**src/rtl/epidemic_pkg.sv**
```systemverilog
// epidemic_pkg: shared constants and flit field helpers for the epidemic router.
//   Port indices: L=0, R=1, T=2, B=3, LOC=4, NPORT=5.
//   Flit layout, MSB first: {id[ID_W], ttl[TTL_W], payload}.
//   Helpers take the flit zero-extended to MAX_W bits plus the field widths,
//   so one package serves every parameterisation of the router.
package epidemic_pkg;

  localparam int L     = 0;
  localparam int R     = 1;
  localparam int T     = 2;
  localparam int B     = 3;
  localparam int LOC   = 4;
  localparam int NPORT = 5;
  localparam int MAX_W = 64;

  function automatic logic [MAX_W-1:0] field_mask(input int w);
    return {MAX_W{1'b1}} >> (MAX_W - w);
  endfunction

  function automatic logic [MAX_W-1:0] flit_id(input logic [MAX_W-1:0] f,
                                               input int dw, input int id_w);
    return (f >> (dw - id_w)) & field_mask(id_w);
  endfunction

  function automatic logic [MAX_W-1:0] flit_ttl(input logic [MAX_W-1:0] f,
                                                input int dw, input int id_w,
                                                input int ttl_w);
    return (f >> (dw - id_w - ttl_w)) & field_mask(ttl_w);
  endfunction

  function automatic logic [MAX_W-1:0] flit_set_ttl(input logic [MAX_W-1:0] f,
                                                    input logic [MAX_W-1:0] ttl,
                                                    input int dw, input int id_w,
                                                    input int ttl_w);
    logic [MAX_W-1:0] m;
    m = field_mask(ttl_w) << (dw - id_w - ttl_w);
    return (f & ~m) | ((ttl & field_mask(ttl_w)) << (dw - id_w - ttl_w));
  endfunction

endpackage

```
**src/rtl/epidemic_fifo.sv**
```systemverilog
// epidemic_fifo: synchronous FIFO, one per enabled router input.
//   clk, rstn    : clock, asynchronous active-low reset (empties the FIFO)
//   push, wdata  : write request; ignored while full
//   pop          : read request; ignored while empty
//   rdata        : current head (valid when !empty)
//   full, empty  : status, both registered-pointer derived
module epidemic_fifo #(
  parameter int DW    = 16,
  parameter int DEPTH = 4
) (
  input  logic          clk,
  input  logic          rstn,
  input  logic          push,
  input  logic          pop,
  input  logic [DW-1:0] wdata,
  output logic [DW-1:0] rdata,
  output logic          full,
  output logic          empty
);

  localparam int AW = $clog2(DEPTH);

  // Pointers carry one extra wrap bit to tell full from empty.
  logic [AW:0]   wr_ptr;
  logic [AW:0]   rd_ptr;
  logic [DW-1:0] mem [DEPTH];
  logic          do_push;
  logic          do_pop;

  assign full    = (wr_ptr[AW] != rd_ptr[AW]) && (wr_ptr[AW-1:0] == rd_ptr[AW-1:0]);
  assign empty   = (wr_ptr == rd_ptr);
  assign do_push = push && !full;
  assign do_pop  = pop && !empty;
  assign rdata   = mem[rd_ptr[AW-1:0]];

  always_ff @(posedge clk or negedge rstn) begin
    if (!rstn) begin
      wr_ptr <= '0;
      rd_ptr <= '0;
    end else begin
      if (do_push) wr_ptr <= wr_ptr + 1'b1;
      if (do_pop)  rd_ptr <= rd_ptr + 1'b1;
    end
  end

  always_ff @(posedge clk) begin
    if (do_push) mem[wr_ptr[AW-1:0]] <= wdata;
  end

endmodule

```
**src/rtl/epidemic_router.sv**
```systemverilog
// epidemic_router: five-port flooding router node for the 2-D mesh NoC.
//   clk, rstn : clock, asynchronous active-low reset
//   i_valid/i_ready/i_data : per-port input streams (0=l 1=r 2=t 3=b 4=local)
//   o_valid/o_ready/o_data : per-port output streams, all carrying one broadcast flit
//   drop_cnt  : saturating count of flits dropped as duplicates or TTL-expired
// Handshake: a beat transfers on a port at the rising edge where valid && ready;
// valid never depends on ready, and a raised o_valid holds with stable data until it
// transfers. Each accepted flit is rebroadcast to every enabled mesh neighbour except
// its source, plus local when it came from the mesh.
module epidemic_router
  import epidemic_pkg::*;
#(
  parameter int         DW      = 16,
  parameter int         ID_W    = 6,
  parameter int         TTL_W   = 4,
  parameter int         DEPTH   = 4,
  parameter int         SEEN    = 8,
  parameter logic [4:0] PORT_EN = 5'b11111,
  parameter int         CNT_W   = 16
) (
  input  logic                clk,
  input  logic                rstn,
  input  logic [4:0]          i_valid,
  output logic [4:0]          i_ready,
  input  logic [5*DW-1:0]     i_data,
  output logic [4:0]          o_valid,
  input  logic [4:0]          o_ready,
  output logic [5*DW-1:0]     o_data,
  output logic [CNT_W-1:0]    drop_cnt
);

  localparam int SW = (SEEN > 1) ? $clog2(SEEN) : 1;

  logic [NPORT-1:0][DW-1:0] heads;
  logic [NPORT-1:0]         empty;
  logic [NPORT-1:0]         full;
  logic [NPORT-1:0]         pop;

  // Input FIFOs exist only for enabled ports; a disabled port looks permanently
  // full (never ready) and empty (never requests).
  for (genvar p = 0; p < NPORT; p++) begin : g_port
    if (PORT_EN[p]) begin : g_fifo
      epidemic_fifo #(.DW(DW), .DEPTH(DEPTH)) u_fifo (
        .clk   (clk),
        .rstn  (rstn),
        .push  (i_valid[p]),
        .pop   (pop[p]),
        .wdata (i_data[p*DW +: DW]),
        .rdata (heads[p]),
        .full  (full[p]),
        .empty (empty[p])
      );
    end else begin : g_off
      assign heads[p] = '0;
      assign full[p]  = 1'b1;
      assign empty[p] = 1'b1;
    end
  end

  assign i_ready = rstn ? (PORT_EN & ~full) : '0;

  // Broadcast stage, history and arbiter state.
  logic [NPORT-1:0] pending;
  logic [DW-1:0]    bcast;
  logic [ID_W-1:0]  seen_id [SEEN];
  logic [SEEN-1:0]  seen_v;
  logic [SW-1:0]    wr_ptr;
  logic [2:0]       rr_ptr;

  logic [NPORT-1:0] fire;
  logic             can_load;
  logic             found;
  logic [2:0]       gnt;
  logic [3:0]       cand_sum;
  logic [DW-1:0]    gnt_flit;
  logic [MAX_W-1:0] head_ext;
  logic [ID_W-1:0]  head_id;
  logic [TTL_W-1:0] head_ttl;
  logic [TTL_W-1:0] new_ttl;
  logic             from_loc;
  logic             hit;
  logic             drop;
  logic             take;
  logic [DW-1:0]    fwd_flit;
  logic [NPORT-1:0] new_mask;

  assign fire    = pending & o_ready;
  assign o_valid = pending;
  assign o_data  = {NPORT{bcast}};

  always_comb begin
    // The stage may refill in the same cycle its last pending port completes.
    can_load = ((pending & ~fire) == '0);

    found    = 1'b0;
    gnt      = '0;
    cand_sum = '0;
    for (int k = 0; k < NPORT; k++) begin
      cand_sum = {1'b0, rr_ptr} + 4'(k);
      if (cand_sum >= 4'(NPORT)) cand_sum = cand_sum - 4'(NPORT);
      if (!found && !empty[cand_sum[2:0]]) begin
        found = 1'b1;
        gnt   = cand_sum[2:0];
      end
    end

    gnt_flit            = heads[gnt];
    head_ext            = '0;
    head_ext[DW-1:0]    = gnt_flit;
    head_id             = ID_W'(flit_id(head_ext, DW, ID_W));
    head_ttl            = TTL_W'(flit_ttl(head_ext, DW, ID_W, TTL_W));
    from_loc            = (gnt == 3'(LOC));

    hit = 1'b0;
    for (int i = 0; i < SEEN; i++) begin
      if (seen_v[i] && (seen_id[i] == head_id)) hit = 1'b1;
    end

    // Local injections bypass the TTL check so a ttl=0 flit still reaches
    // the neighbours once (they then drop it).
    drop = hit || (!from_loc && (head_ttl == '0));
    take = can_load && found;

    pop = '0;
    if (take) pop[gnt] = 1'b1;

    new_ttl  = from_loc ? head_ttl : (head_ttl - TTL_W'(1));
    fwd_flit = DW'(flit_set_ttl(head_ext, MAX_W'(new_ttl), DW, ID_W, TTL_W));
    new_mask = {!from_loc, PORT_EN[3:0] & ~(4'b0001 << gnt)};
  end

  always_ff @(posedge clk or negedge rstn) begin
    if (!rstn) begin
      pending  <= '0;
      bcast    <= '0;
      seen_v   <= '0;
      wr_ptr   <= '0;
      rr_ptr   <= '0;
      drop_cnt <= '0;
      for (int i = 0; i < SEEN; i++) seen_id[i] <= '0;
    end else begin
      if (take) begin
        rr_ptr <= (gnt == 3'(LOC)) ? 3'd0 : (gnt + 3'd1);
      end
      if (take && drop && (drop_cnt != '1)) begin
        drop_cnt <= drop_cnt + CNT_W'(1);
      end
      if (take && !drop) begin
        pending         <= new_mask;
        bcast           <= fwd_flit;
        seen_id[wr_ptr] <= head_id;
        seen_v[wr_ptr]  <= 1'b1;
        wr_ptr          <= wr_ptr + 1'b1;
      end else begin
        pending <= pending & ~fire;
      end
    end
  end

endmodule

```
**config.mk**
```make
export PLATFORM = asap7
export DESIGN_NAME = epidemic_router
export DESIGN_NICKNAME = d
export VERILOG_FILES = /design/src/rtl/epidemic_pkg.sv /design/src/rtl/epidemic_fifo.sv /design/src/rtl/epidemic_router.sv
export SDC_FILE = /design/constraint.sdc
export NUM_CORES = 1
export LEC_CHECK = 0
export BUFFER_PORTS_ARGS = -buffer_cell BUFx2_ASAP7_75t_R
export CAP_MARGIN = 10
export CORE_MARGIN = 0.75
export CORE_UTILIZATION = 55
export CORNER = TC
export CTS_BUF_LIST = BUFx8_ASAP7_75t_R BUFx16f_ASAP7_75t_R
export CTS_CLUSTER_SIZE = 8
export DETAILED_ROUTE_END_ITERATION = 10
export HOLD_SLACK_MARGIN = 8.0
export PLACE_DENSITY_LB_ADDON = 0.12
export SETUP_SLACK_MARGIN = 15.0
export SYNTH_ARGS = -nofsm -noshare
export SYNTH_HDL_FRONTEND = slang
export SYNTH_SLANG_ARGS = --single-unit
```
**constraint.sdc**
```tcl
# times in ps, capacitances in fF
create_clock -name clk -period 1040 [get_ports clk]
set_clock_uncertainty 20 [all_clocks]
set_input_delay 208 -clock clk [delete_from_list [all_inputs] [get_ports clk]]
set_output_delay 208 -clock clk [all_outputs]
set_load 3 [all_outputs]
```
### Word-level counts from Yosys, hierarchy flattened

Memories as Yosys holds them, arrays and structs flattened.
Index checks and enable logic that the tools add are counted.

| word-level totals | value |
|---|---|
| flip-flop bits (word level) | 129 |
| latch bits | 0 |
| RAM bits | 320 |
| memory bits (read-only) | 0 |
| input port bits | 92 |
| output and inout port bits | 106 |
| logic and storage cells | 216 |
| memories | 5 |

Memory list:

| name | depth | bits a word | rd ports | clocked after memory_dff | write ports | line | RTL |
|---|---|---|---|---|---|---|---|
| g_port[0].g_fifo.u_fifo.mem | 4 | 16 | 1 | 0 | 1 | epidemic_fifo.sv:26 | `logic [DW-1:0] mem [DEPTH];` |
| g_port[1].g_fifo.u_fifo.mem | 4 | 16 | 1 | 0 | 1 | epidemic_fifo.sv:26 |  |
| g_port[2].g_fifo.u_fifo.mem | 4 | 16 | 1 | 0 | 1 | epidemic_fifo.sv:26 |  |
| g_port[3].g_fifo.u_fifo.mem | 4 | 16 | 1 | 0 | 1 | epidemic_fifo.sv:26 |  |
| g_port[4].g_fifo.u_fifo.mem | 4 | 16 | 1 | 0 | 1 | epidemic_fifo.sv:26 |  |

| operators by class | value |
|---|---|
| $add $sub $neg | 23 |
| multipliers | 0 |
| div/mod/pow operators | 0 |
| order comparisons | 16 |
| equality and inequality tests | 25 |
| shifts and indexed selects | 1 |
| mux-type cells | 57 |
| bitwise logic cells | 8 |
| reduce and logical (&&, ||, !) cells | 57 |

Operators by type and width:

| kind | number |
|---|---|
| $bmux W16 S3 | 1 |
| $bwmux W48 | 1 |
| $eq A6 B6 Y1 | 8 |
| $add A3 B1 Y3 const B | 12 |
| $logic_and A1 B1 Y1 | 35 |
| $mux W3 | 11 |
| $mux W1 | 30 |
| $lt A3 B4 Y1 const B | 7 |
| $logic_not A1 Y1 | 19 |
| $demux W6 S3 | 1 |
| $add A16 B1 Y16 const B | 1 |
| $ge A4 B3 Y1 const B | 4 |
| $mux W16 | 1 |
| $ne A16 B16 Y1 const B | 1 |
| $or A16 B10 Y16 | 1 |
| $bmux W1 S3 | 5 |
| $eq A3 B3 Y1 | 5 |
| $mux W5 | 3 |
| $sub A3 B3 Y3 const B | 5 |
| $and A5 B5 Y5 | 2 |
| $eq A2 B2 Y1 | 5 |
| $not A5 Y5 | 2 |
| $add A3 B2 Y4 const B | 2 |
| $or A8 B8 Y8 | 1 |
| 18 further kinds | 24 |

### Longest topological paths before layout

Gate-level depths: netlist (run 1).

| depth | value |
|---|---|
| word-level depth | 33 |
| mapped depth | 22 |
| depth with buffers taken out | 15 |

### Hierarchy

A second synthesis (run 1) with hierarchy kept.

| second synthesis, totals | value |
|---|---|
| cell total of the unflattened synthesis | 2,760 |
| area, all modules | 357.764 sq um |

Modules (own cells, without submodules):

| module | instances | cells each | area an instance (sq um) | sequential area each (sq um) |
|---|---|---|---|---|
| epidemic_fifo | 5 | 390 | 49.339 | 20.937 |
| epidemic_router | 1 | 810 | 111.070 | 37.529 |

### Worst setup path after synthesis (run 1)

Ideal clock, no wire load.

| path | value |
|---|---|
| path type | flip-flop to flip-flop |
| start point | reg g_port[0].g_fifo.u_fifo.wr_ptr[0] |
| end point | reg seen_id[27] (netlist name) |
| library setup time | 25.4 ps |
| arrival time | 706.5 ps |
| required time | 994.6 ps |
| slack | 288.2 ps |
| cell stages (with the launch flop) | 19 |
| path buffers | 3 |
| cells stage by stage | DFFASRHQNx1 XNOR2x2 AND3x4 MAJx2 AOI21x1 AOI211x1 OA211x2 AOI21x1 BUFx2 AOI211x1 OR5x1 NAND2x1 XOR2x2 AND5x1 OR5x1 BUFx6f OR4x1 BUFx6f AOI21x1 |

| on the way | value |
|---|---|
| word-level cells in the longest chain between the ends | 30 |

RTL lines:

| item | line | RTL |
|---|---|---|
| from (decl) | epidemic_fifo.sv:24 | `logic [AW:0] wr_ptr;` |
| from (signal assigned) | epidemic_fifo.sv:41 | `if (do_push) wr_ptr <= wr_ptr + 1'b1;` |
| $eq A3 B3 Y1 * | epidemic_fifo.sv:31 | `assign empty = (wr_ptr == rd_ptr);` |
| $bmux W1 S3 | epidemic_router.sv:101 | `if (!found && !empty[cand_sum[2:0]]) begin` |
| $mux W1 (implied by the code) | epidemic_router.sv:101 |  |
| $logic_not A1 Y1 | epidemic_router.sv:101 |  |
| $logic_and A1 B1 Y1 | epidemic_router.sv:101 |  |
| $mux W1 | epidemic_router.sv:101 |  |
| $logic_not A1 Y1 | epidemic_router.sv:101 |  |
| $logic_and A1 B1 Y1 | epidemic_router.sv:101 |  |
| [... 7 more ...] | -- |  |
| $bmux W16 S3 | epidemic_router.sv:107 | `gnt_flit = heads[gnt];` |
| $mux W16 (implied by the code) | epidemic_router.sv:107 |  |
| $eq A6 B6 Y1 | epidemic_router.sv:116 | `if (seen_v[i] && (seen_id[i] == head_id)) hit = 1'b1;` |
| $logic_and A1 B1 Y1 | epidemic_router.sv:116 |  |
| $mux W1 (8 in series) | epidemic_router.sv:116 |  |
| $logic_or A1 B1 Y1 | epidemic_router.sv:121 | `drop = hit \|\| (!from_loc && (head_ttl == '0));` |
| $logic_not A1 Y1 | epidemic_router.sv:148 | `if (take && !drop) begin` |
| $logic_and A1 B1 Y1 | epidemic_router.sv:148 |  |
| to (signal, indexed assignment) | epidemic_router.sv:151 | `seen_id[wr_ptr] <= head_id;` |
| to (decl) | epidemic_router.sv:65 | `logic [ID_W-1:0] seen_id [SEEN];` |

Mark *: on every way between the ends. The rest lies on a longest branch, timed or not. The select of a mux whose other input is x is not followed.
A chain may end at the register's enable or synchronous reset.

### Worst setup path after layout (run 1)

| path | value |
|---|---|
| start point | reg rr_ptr[0] |
| end point | reg pending[4], in the netlist o_valid[4] |

| on the way | value |
|---|---|
| word-level cells in the longest chain between the ends | 33 |

RTL lines:

| item | line | RTL |
|---|---|---|
| from (decl) | epidemic_router.sv:68 | `logic [2:0] rr_ptr;` |
| from (signal assigned) | epidemic_router.sv:143 | `rr_ptr <= (gnt == 3'(LOC)) ? 3'd0 : (gnt + 3'd1);` |
| $add A3 B1 Y4 | epidemic_router.sv:99 | `cand_sum = {1'b0, rr_ptr} + 4'(k);` |
| $ge A4 B3 Y1 or $sub A3 B3 Y3 (tied branches) | epidemic_router.sv:100 | `if (cand_sum >= 4'(NPORT)) cand_sum = cand_sum - 4'(NPORT);` |
| $mux W3 | epidemic_router.sv:100 |  |
| $bmux W1 S3 | epidemic_router.sv:101 |  |
| $mux W1 (implied by the code) | epidemic_router.sv:101 |  |
| $logic_not A1 Y1 | epidemic_router.sv:101 |  |
| $logic_and A1 B1 Y1 | epidemic_router.sv:101 |  |
| $mux W1 | epidemic_router.sv:101 |  |
| [... 10 more ...] | -- |  |
| $mux W16 (implied by the code) | epidemic_router.sv:107 |  |
| $eq A6 B6 Y1 | epidemic_router.sv:116 |  |
| $logic_and A1 B1 Y1 | epidemic_router.sv:116 |  |
| $mux W1 (8 in series) | epidemic_router.sv:116 |  |
| $logic_or A1 B1 Y1 | epidemic_router.sv:121 |  |
| $logic_not A1 Y1 | epidemic_router.sv:148 |  |
| $logic_and A1 B1 Y1 | epidemic_router.sv:148 |  |
| $mux W5 * | epidemic_router.sv:148 |  |
| to (signal assigned) | epidemic_router.sv:149 | `pending <= new_mask;` |
| to (signal assigned) | epidemic_router.sv:155 | `pending <= pending & ~fire;` |
| to (decl) | epidemic_router.sv:63 | `logic [NPORT-1:0] pending;` |

Marks and branches as above.

==> reports/metrics.yaml, run 1 <==
status: "finished, final reports clean"
clock_latency_ps: 100
timing.rr.end: "o_valid[4]"
fin_cells: 3200
setup_violations: 0
cts_setup_buffers: 0
wl_um: 8150
avgRoutedWirePerCell_um: 2.55
cts.clk_slew.worst_paths_ps: 11
insertedDiodeCount: 0
drive_gt1_share_pct: 25.1
r2r_slack_ps: 48
start_util_pct: 55.5
cts_buffers: 66
overflow: 0
synth_most_common_cell: "AO21x1"
synth.area.top_cells: "DFFHQNx1 26%, DFFASRHQNx1 14%, AO21x1 9.6%"
post_cts_resized: 0
die_height_um: 27.1
gp_congestion: 0.598
end_kind: "flop"
worst-path-stages: 16
layout.cell_area.non_filler_um2: 395
synthCells: 2754
ys_seq_area_share_pct: 39.5
grt_pass1_vias: 22624
synth_largest_area_cell: "DFFHQNx1"
worst_path_most_repeated_cell: "OR5x1"
synth.top_cell.area_share_pct: 25.9
holdWs_ps: 37.6
cts_root_buf: "BUFx8"
hold_viol: 0
ys_ff_latch: 449
r2r_cells: 16
dp.final_hpwl_um: 5820
drt.antenna.violating_nets: 0
worst_pin_slew_ps: 254
worst_path_largest_cell_delay_ps: 102
timing.rr.start: "rr_ptr[0]"
rsz0062_at_grt: "no"
dr.first_iter.drc_count: 588
postCtsHoldBufs: 0
cp_cell_sequence: "INVx1 > OR5x1 > AND4x2 > OA31x2 > AO221x1 > OA31x2 > AND4x1 > BUFx3 > AOI211x1 > OR5x1 > NAND2x1 > XOR2x2 > AND5x1 > OR5x1 > OR3x2 > OAI22x1"
die_w_um: 27.1
cp-startpoint: "rr_ptr[0]"
htreeDepth: 3
vias: 25322
required_ps: 1086
ys_types: 46
async_flop_share_pct: 28.7
ios: 198
nFillCells: 3402
cp_num_buf_inv: 2
cts_tree: "done"
grt_pass1_wl_um: 12300
critPathKind: "reg2reg"
final_nets: 3028
cp_top_family: "simple AND/OR/NAND/NOR gates"
dp.cells: 3104
crit_slowest_cell: "DFFASRHQNx1"
hp-class: "reg2reg"
cp_max_fo: 22
setup_tns_ps: 0
post-route-min-period_ps: 992
m2_length_um: 2900
placed_area_um2: 371
dr_wl_m3_um: 4060
die_area_um2: 733
vias_per_cell: 7.91
period_share_pct: 95.4
slew_headroom_pct: 20.5
critPathArrivalTime_ps: 1038
yosys-top-cells-count: "393 x AO21x1, 356 x NOR2x1, 320 x DFFHQNx1"
synth_area_um2: 360
wl_m4_um: 918
grt_max_degree: 63
drv_slew: 0
ys_warn_count: 1
numClockSinks: 449
syn_area_per_cell_um2: 0.131
synth_ff_type: "DFFHQNx1"
max-cap-violations: 0
dr.pass1.iters: 4
core-area_um2: 648
grt_use_total_pct: 13.2
max_freq_ghz: 1.01
start_kind: "flop"
io_buffers: 197
syn2layout_area_growth_pct: 9.63
clockBufferDepth: 3
cp-endpoint: "o_valid[4]"
row_count: 94
drc_errors: 0
## area by class of cell
cell class | instances | area [um^2] | share of cell area [%]
Timing Repair Buffer | 242 | 18.4 | 4.66
Multi-Input combinational cell | 1813 | 187 | 47.5
Inverter | 235 | 10.3 | 2.61
Clock inverter | 29 | 3.51 | 0.891
Tap cell | 236 | 6.88 | 1.74
Sequential cell | 449 | 142 | 36.0
Clock buffer | 67 | 20.2 | 5.11
Tie cell | 129 | 5.64 | 1.43
## registers in the layout, indices dropped and copies added (netlist names)
register	flops
g_port.g_fifo.u_fifo.rd_ptr	15
seen_id	48
seen_v	8
g_port.g_fifo.u_fifo.wr_ptr	15
g_port.g_fifo.u_fifo.mem	320
bcast	16
drop_cnt	16
o_valid	5
wr_ptr	3
rr_ptr	3
## layer usage
metal / global-route usage [%] / vias up / share of wire (%)
M7: 0 / - / 0
M6: 0 / 0 / 0
M5: 3.58 / 0 / 3.3
M4: 3.71 / 249 / 11
M3: 27.2 / 1731 / 50
M2: 29.7 / 13738 / 36
M1: - / 9604 / -
## cells by family (layout without fill, tap and decap cells)
kind of cell	Yosys count	count (layout)	synth area share, %
and+or+nand+nor	905	905	23.3
AOI/OAI and AO/OA	803	803	24.1
buffers and inverters	491	573	8.39
DFF	449	449	39.5
xor gates and xnor gates	104	104	4.65
adders and majority gates	1	1	0.0365
other	1	129	0.0122
## worst min-delay path by stage
stage,slack (ps),depth (start not counted),endpoint,from
after floorplan,36,1,bcast[0],bcast[0]
after global placement,38,1,bcast[0],bcast[0]
after detailed placement,39,1,bcast[0],bcast[0]
after CTS,38,1,bcast[0],bcast[0]
after global routing,40,1,bcast[0],bcast[0]
final,38,1,bcast[0],bcast[0]
## worst reg2reg max path, stage delays in order, from the launching register on
cell and delay (ps):
DFFASRHQNx1 102, INVx1 76, OR5x1 40, AND4x2 41, OA31x2 38, AO221x1 35
OA31x2 38, AND4x1 73, BUFx3 56, AOI211x1 22, OR5x1 74, NAND2x1 59
XOR2x2 37, AND5x1 22, OR5x1 100, OR3x2 96, OAI22x1 31
## cells in the final DEF, fill, tap and decap left out, drive strengths merged, types with 42 or more instances in the layout
| cell type | netlist | final |
|---|---|---|
| OA21 | 59 | 59 |
| AO21 | 393 | 393 |
| AOI21 | 82 | 82 |
| NOR2 | 357 | 357 |
| DFFHQN | 320 | 320 |
| AND3 | 48 | 48 |
| TIEHI | 1 | 129 |
| NAND2 | 166 | 166 |
| DFFASRHQN | 129 | 129 |
| OR3 | 89 | 89 |
| AND4 | 91 | 91 |
| OA211 | 160 | 160 |
| INV | 235 | 259 |
| OR4 | 42 | 42 |
| BUF | 256 | 309 |
| XNOR2 | 67 | 67 |
## stage by stage
stage | setup slack (ps) | utilization, %
global route | 28.6 | 60.9
detailed placement | 54.3 | 57.2
floorplan | 288 | -
CTS | 37.5 | 60.9
global placement | 68.3 | 57.2
finish | 48.1 | 60.9
Power of run 1 is not shown: default switching activity piles up to over one toggle a cycle in this logic, so the estimate is an artifact.
==> run 2: changes to the inputs <==
Settings changed: CELL_PAD_IN_SITES_DETAIL_PLACEMENT set to 0, CELL_PAD_IN_SITES_GLOBAL_PLACEMENT set to 2, CORE_UTILIZATION 55 to 41.
==> run 2 against run 1 <==
Compared with the run above:
- sequential share of layout area down 0.11 points
- routed wire length rose by 12%
- via count up 0.11%
- critical path depth shrank 1
- sequential cell count unchanged
- worst setup slack improved by 6.9 ps
- global-route usage down 2.0 points
- core utilization down 15 points
- critical path type unchanged
- final cell count grew 1.2%
==> reports/metrics.yaml, run 2 (synthesis results as in run 1) <==
status: "finished, final reports clean"
postCtsHoldBufs: 0  # unchanged
numClockSinks: 449  # unchanged
gp_congestion: 0.584  # -2.4%
grt_pass1_wl_um: 13400  # +8.6%
cp_max_fo: 22  # unchanged
dp.cells: 3144  # +1.3%
final_common_cell: "AO21x1"
nFillCells: 4406  # +30%
max-cap-violations: 0  # unchanged
io_buffers: 197  # unchanged
period_share_pct: 94.7  # -0.66 points
die_w_um: 31.1  # +15%
setup_tns_ps: 0  # unchanged
vias_per_cell: 7.83  # -1.1%
final_nets: 3032  # +0.13%
insertedDiodeCount: 0  # unchanged
drt.antenna.violating_nets: 0  # unchanged
drc_errors: 0  # unchanged
hp-class: "reg2reg"
grt_max_degree: 82  # +30%
grt_use_total_pct: 11.2  # -2.0 points
dr.first_iter.drc_count: 488  # -17%
cts.clk_slew.worst_paths_ps: 11  # about the same
setup_violations: 0  # unchanged
slew_headroom_pct: 24.6  # +4.1 points
die_area_um2: 969  # +32%
worst_pin_slew_ps: 241  # -13.0 ps
rsz0062_at_grt: "no"
drive_gt1_share_pct: 25.3  # +0.16 points
max_freq_ghz: 1.02  # +0.70%
vias: 25351  # +0.11%
holdWs_ps: 41.1  # +3.46 ps
start_kind: "flop"
cts_tree: "done"
largest_register_ffs: 320  # unchanged
dr.pass1.iters: 4  # unchanged
critPathArrivalTime_ps: 1036  # -2 ps
wl_um: 9160  # +12%
grt_pass1_vias: 22721  # +0.43%
overflow: 0  # unchanged
drv_slew: 0  # unchanged
multi_input_area_um2: 187  # unchanged
required_ps: 1091  # +5 ps
clockBufferDepth: 3  # unchanged
hold_viol: 0  # unchanged
row_count: 109  # +16%
htreeDepth: 3  # unchanged
cts_root_buf: "BUFx8"
layout_common_cells: "392 x AO21x1, 356 x NOR2x1, 320 x DFFHQNx1, 253 x INVx1, 196 x BUFx2"
syn2layout_area_growth_pct: 9.98
post-route-min-period_ps: 985  # -6.86 ps
end_kind: "flop"
core-area_um2: 871  # +34%
cts_buffers: 66  # unchanged
critPathKind: "reg2reg"
ios: 198  # unchanged
die_height_um: 31.1  # +15%
dp.final_hpwl_um: 6400  # +10%
avgRoutedWirePerCell_um: 2.83  # +11%
fin_cells: 3238  # +1.2%
place_ws_ps: 25.1  # -29.3 ps
layout_setup_ws_ps: 55.0  # +6.86 ps
clock_latency_ps: 105  # +4 ps
start_util_pct: 41.3  # -14 points
seqCellArea_um2: 142  # unchanged
## run 2: cell count changes in the layout (fill, tap and decap cells not counted), sizes merged
cell / before / now
BUF: 309 / 312
INV: 259 / 257
## run 2: critical path, cell delays in order (launching register included)
cell	delay [ps]
DFFASRHQNx1	117
INVx2	57
OR5x1	55
AND4x2	24
OA31x2	31
AO221x1	46
OR5x1	56
AND4x1	60
NAND2x1	69
NOR3x1	47
OR3x1	78
XOR2x2	43
AND4x1	16
OR5x1	112
OR3x2	88
OAI22x1	26
## run 2: final cells by class
| class | count | area share (%) |
|---|---|---|
| Clock inverter | 27 | 0.877 |
| Clock buffer | 66 | 5.02 |
| Tap cell | 273 | 2.01 |
| Sequential cell | 449 | 35.9 |
| Multi-Input combinational cell | 1813 | 47.4 |
| Inverter | 235 | 2.60 |
| Timing Repair Buffer | 246 | 4.78 |
| Tie cell | 129 | 1.43 |
## run 2: metrics by stage
step,cell area (um^2),utilization [%]
final,396,45.5
after global placement,372,42.8
after detailed placement,372,42.8
after global routing,396,45.5
after CTS,396,45.4
after floorplan,366,-
## run 2: layer usage
layer	up-vias	track usage (%)	wire length (um)
M6	0	0	0
M1	9607	-	-
M5	2	2.48	270
M2	14241	26.8	3780
M3	1292	22.8	4460
M7	-	0	0
M4	209	2.15	658
## run 2: path summary, 6_finish.rpt
path | to | slack [ps] | start | depth (start not counted)
min in group asynchronous | drop_cnt[6] | 95 | rstn | 1
max in group asynchronous | g_port[4].g_fifo.u_fifo.rd_ptr[2] | 753 | rstn | 2
max reg2reg | o_valid[0] | 55 | rr_ptr[0] | 15
min reg2reg | seen_v[0] | 41 | seen_v[0] | 1
min | seen_v[0] | 41 | seen_v[0] | 1
max | o_valid[0] | 55 | rr_ptr[0] | 15
## run 2: repair_timing
item / CTS / global route
hold endpoints to repair: 0 / 0
endpoints found under the setup margin: 0 / 78
resized for setup: 0 / 2
setup buffers: 0 / 1
Power of run 2 is left out for the same reason.
==> run 3: changes to the inputs <==
Settings changed: CELL_PAD_IN_SITES_GLOBAL_PLACEMENT 2 to 1, CORE_UTILIZATION 41 to 49.
==> run 3 against run 2 <==
Compared with the run above:
- final cell count fell by 0.68%
- routed wire length fell by 6.7%
- register-to-register slack improved by 14 ps
- first-iteration DRC count rose by 25%
- worst hold slack got worse by 3.2 ps
- final area barely moved
- fmax rose by 1.4%
- largest cell class unchanged
- critical endpoint is now drop_cnt[0]
- non-clock buffer count rose by 1
- sequential share of layout area barely moved
- core utilization rose by 8.7 points
- die area fell by 16%
- clock-buffer cell count rose by 1
==> reports/metrics.yaml, run 3 (synthesis results as in run 1) <==
status: "finished, final reports clean"
gp_congestion: 0.631  # +8.1%
timing.rr.start: "rr_ptr[0]"
insertedDiodeCount: 0  # unchanged
postCtsHoldBufs: 0  # unchanged
cts_root_buf: "BUFx8"
setup_tns_ps: 0  # unchanged
die_area_um2: 818  # -16%
overflow: 0  # unchanged
place_ws_ps: 95.5  # +70.5 ps
required_ps: 1094  # +3 ps
wl_um: 8550  # -6.7%
r2r_cells: 16  # +1
cts_setup_buffers: 0  # unchanged
htreeDepth: 3  # unchanged
wl_m4_um: 761  # +16%
post_cts_resized: 0  # unchanged
avgRoutedWirePerCell_um: 2.66  # -6.1%
row_count: 100  # -8.3%
cp_max_fo: 30  # +36%
final_nets: 3033  # +0.033%
max_freq_ghz: 1.03  # +1.4%
cts_tree: "done"
dr_wl_m3_um: 4200  # -5.9%
die_w_um: 28.6  # -8.1%
post-route-min-period_ps: 971  # -14.0 ps
drc_errors: 0  # unchanged
rsz0062_at_grt: "no"
timing.rr.end: "drop_cnt[0]"
grt_pass1_wl_um: 12800  # -3.9%
numClockSinks: 449  # unchanged
vias_per_cell: 7.96  # +1.6%
worst_path_largest_cell_delay_ps: 99  # -19 ps
critPathKind: "reg2reg"
m2_length_um: 3230  # -14%
slew_headroom_pct: 12.4  # -12 points
hold_viol: 0  # unchanged
clockBufferDepth: 3  # unchanged
end_kind: "flop"
clock_latency_ps: 100  # -4 ps
start_kind: "flop"
max-cap-violations: 0  # unchanged
drive_gt1_share_pct: 25.3  # -0.034 points
io_buffers: 197  # unchanged
drv_slew: 0  # unchanged
final_common_cell: "AO21x1"
core-area_um2: 730  # -16%
hp-start: "bcast[6]"
cts.clk_slew.worst_paths_ps: 11  # about the same
period_share_pct: 93.4  # -1.3 points
dp.final_hpwl_um: 6050  # -5.4%
die_height_um: 28.6  # -8.1%
drt.antenna.violating_nets: 0  # unchanged
start_util_pct: 49.3  # +7.9 points
setup_violations: 0  # unchanged
dr.first_iter.drc_count: 608  # +25%
vias: 25591  # +0.95%
cp-endpoint: "drop_cnt[0]"
grt_max_degree: 85  # +3.7%
grt_use_total_pct: 12.3  # +1.1 points
hp-class: "reg2reg"
largest_register_ffs: 320  # unchanged
cp_cell_sequence: "INVx1 > AO21x1 > AOI221x1 > OA31x2 > AO221x1 > OR5x1 > AND4x1 > NAND2x1 > NOR3x1 > OR3x1 > XNOR2x2 > OR5x1 > AND4x1 > BUFx6f > AOI211x1 > XNOR2x2"
critPathArrivalTime_ps: 1025  # -11 ps
syn2layout_area_growth_pct: 9.89  # about the same
ios: 198  # unchanged
routed.top_layer: "M6"
layout_common_cells: "392 x AO21x1, 356 x NOR2x1, 320 x DFFHQNx1, 253 x INVx1, 196 x BUFx2"
cp-startpoint: "rr_ptr[0]"
crit_slowest_cell: "AND4x1"
worst_pin_slew_ps: 280  # +38.9 ps
grt_pass1_vias: 23070  # +1.5%
finish.utilization_pct: 54.1  # +8.7 points
r2r_slack_ps: 69  # +14 ps
cts_buffers: 66  # unchanged
dr.pass1.iters: 6  # +2
layout_setup_ws_ps: 69.0  # +14.0 ps
## run 3: cell types whose count changed in the layout (fill, tap and decap cells not counted), sizes merged
cell  previous run  this run
INV            257       255
BUF            312       314
## run 3: how the worst min path moves through the flow
| stage | endpoint | slack [ps] | cells past startpoint |
|---|---|---|---|
| after floorplan | bcast[0] | 36 | 1 |
| after global placement | bcast[4] | 38 | 1 |
| after detailed placement | bcast[6] | 39 | 1 |
| after CTS | bcast[6] | 38 | 1 |
| after global routing | bcast[6] | 40 | 1 |
| final | bcast[6] | 38 | 1 |
## run 3: metal layers
metal	track usage (%)	vias to the layer above
M4	2.74	285
M2	28.4	14167
M5	3.65	2
M7	0	-
M1	-	9609
M3	25.1	1528
M6	0	0
## run 3: cell type report
| class | instances | area [um^2] |
|---|---|---|
| clock buffers | 67 | 20.2 |
| tie cells | 129 | 5.64 |
| fillers | 3901 | 335 |
| multi-input cells | 1813 | 187 |
| flip-flops and latches | 449 | 142 |
| clock inverters | 25 | 3.28 |
| inverters | 235 | 10.3 |
| well taps | 251 | 7.32 |
| repair buffers | 247 | 19.1 |
## run 3: critical path, delay by kind of cell (launching register included)
kind	cells	cell delay (ps)
AND/OR/NAND/NOR	7	422
AO/OA/AOI/OAI	5	180
buffers and inverters	2	129
XOR/XNOR	2	81
flip-flops	1	96
## run 3: metrics by stage
stage / hold WS, ps / instance area [um^2] / std cells
global route: 40.4 / 395 / 3216
CTS: 38.3 / 395 / 3216
finish: 37.9 / 395 / 3216
floorplan: 36.2 / 366 / 2882
detailed placement: 38.5 / 372 / 3124
global placement: 38.0 / 372 / 3124
Power of run 3 is left out for the same reason.
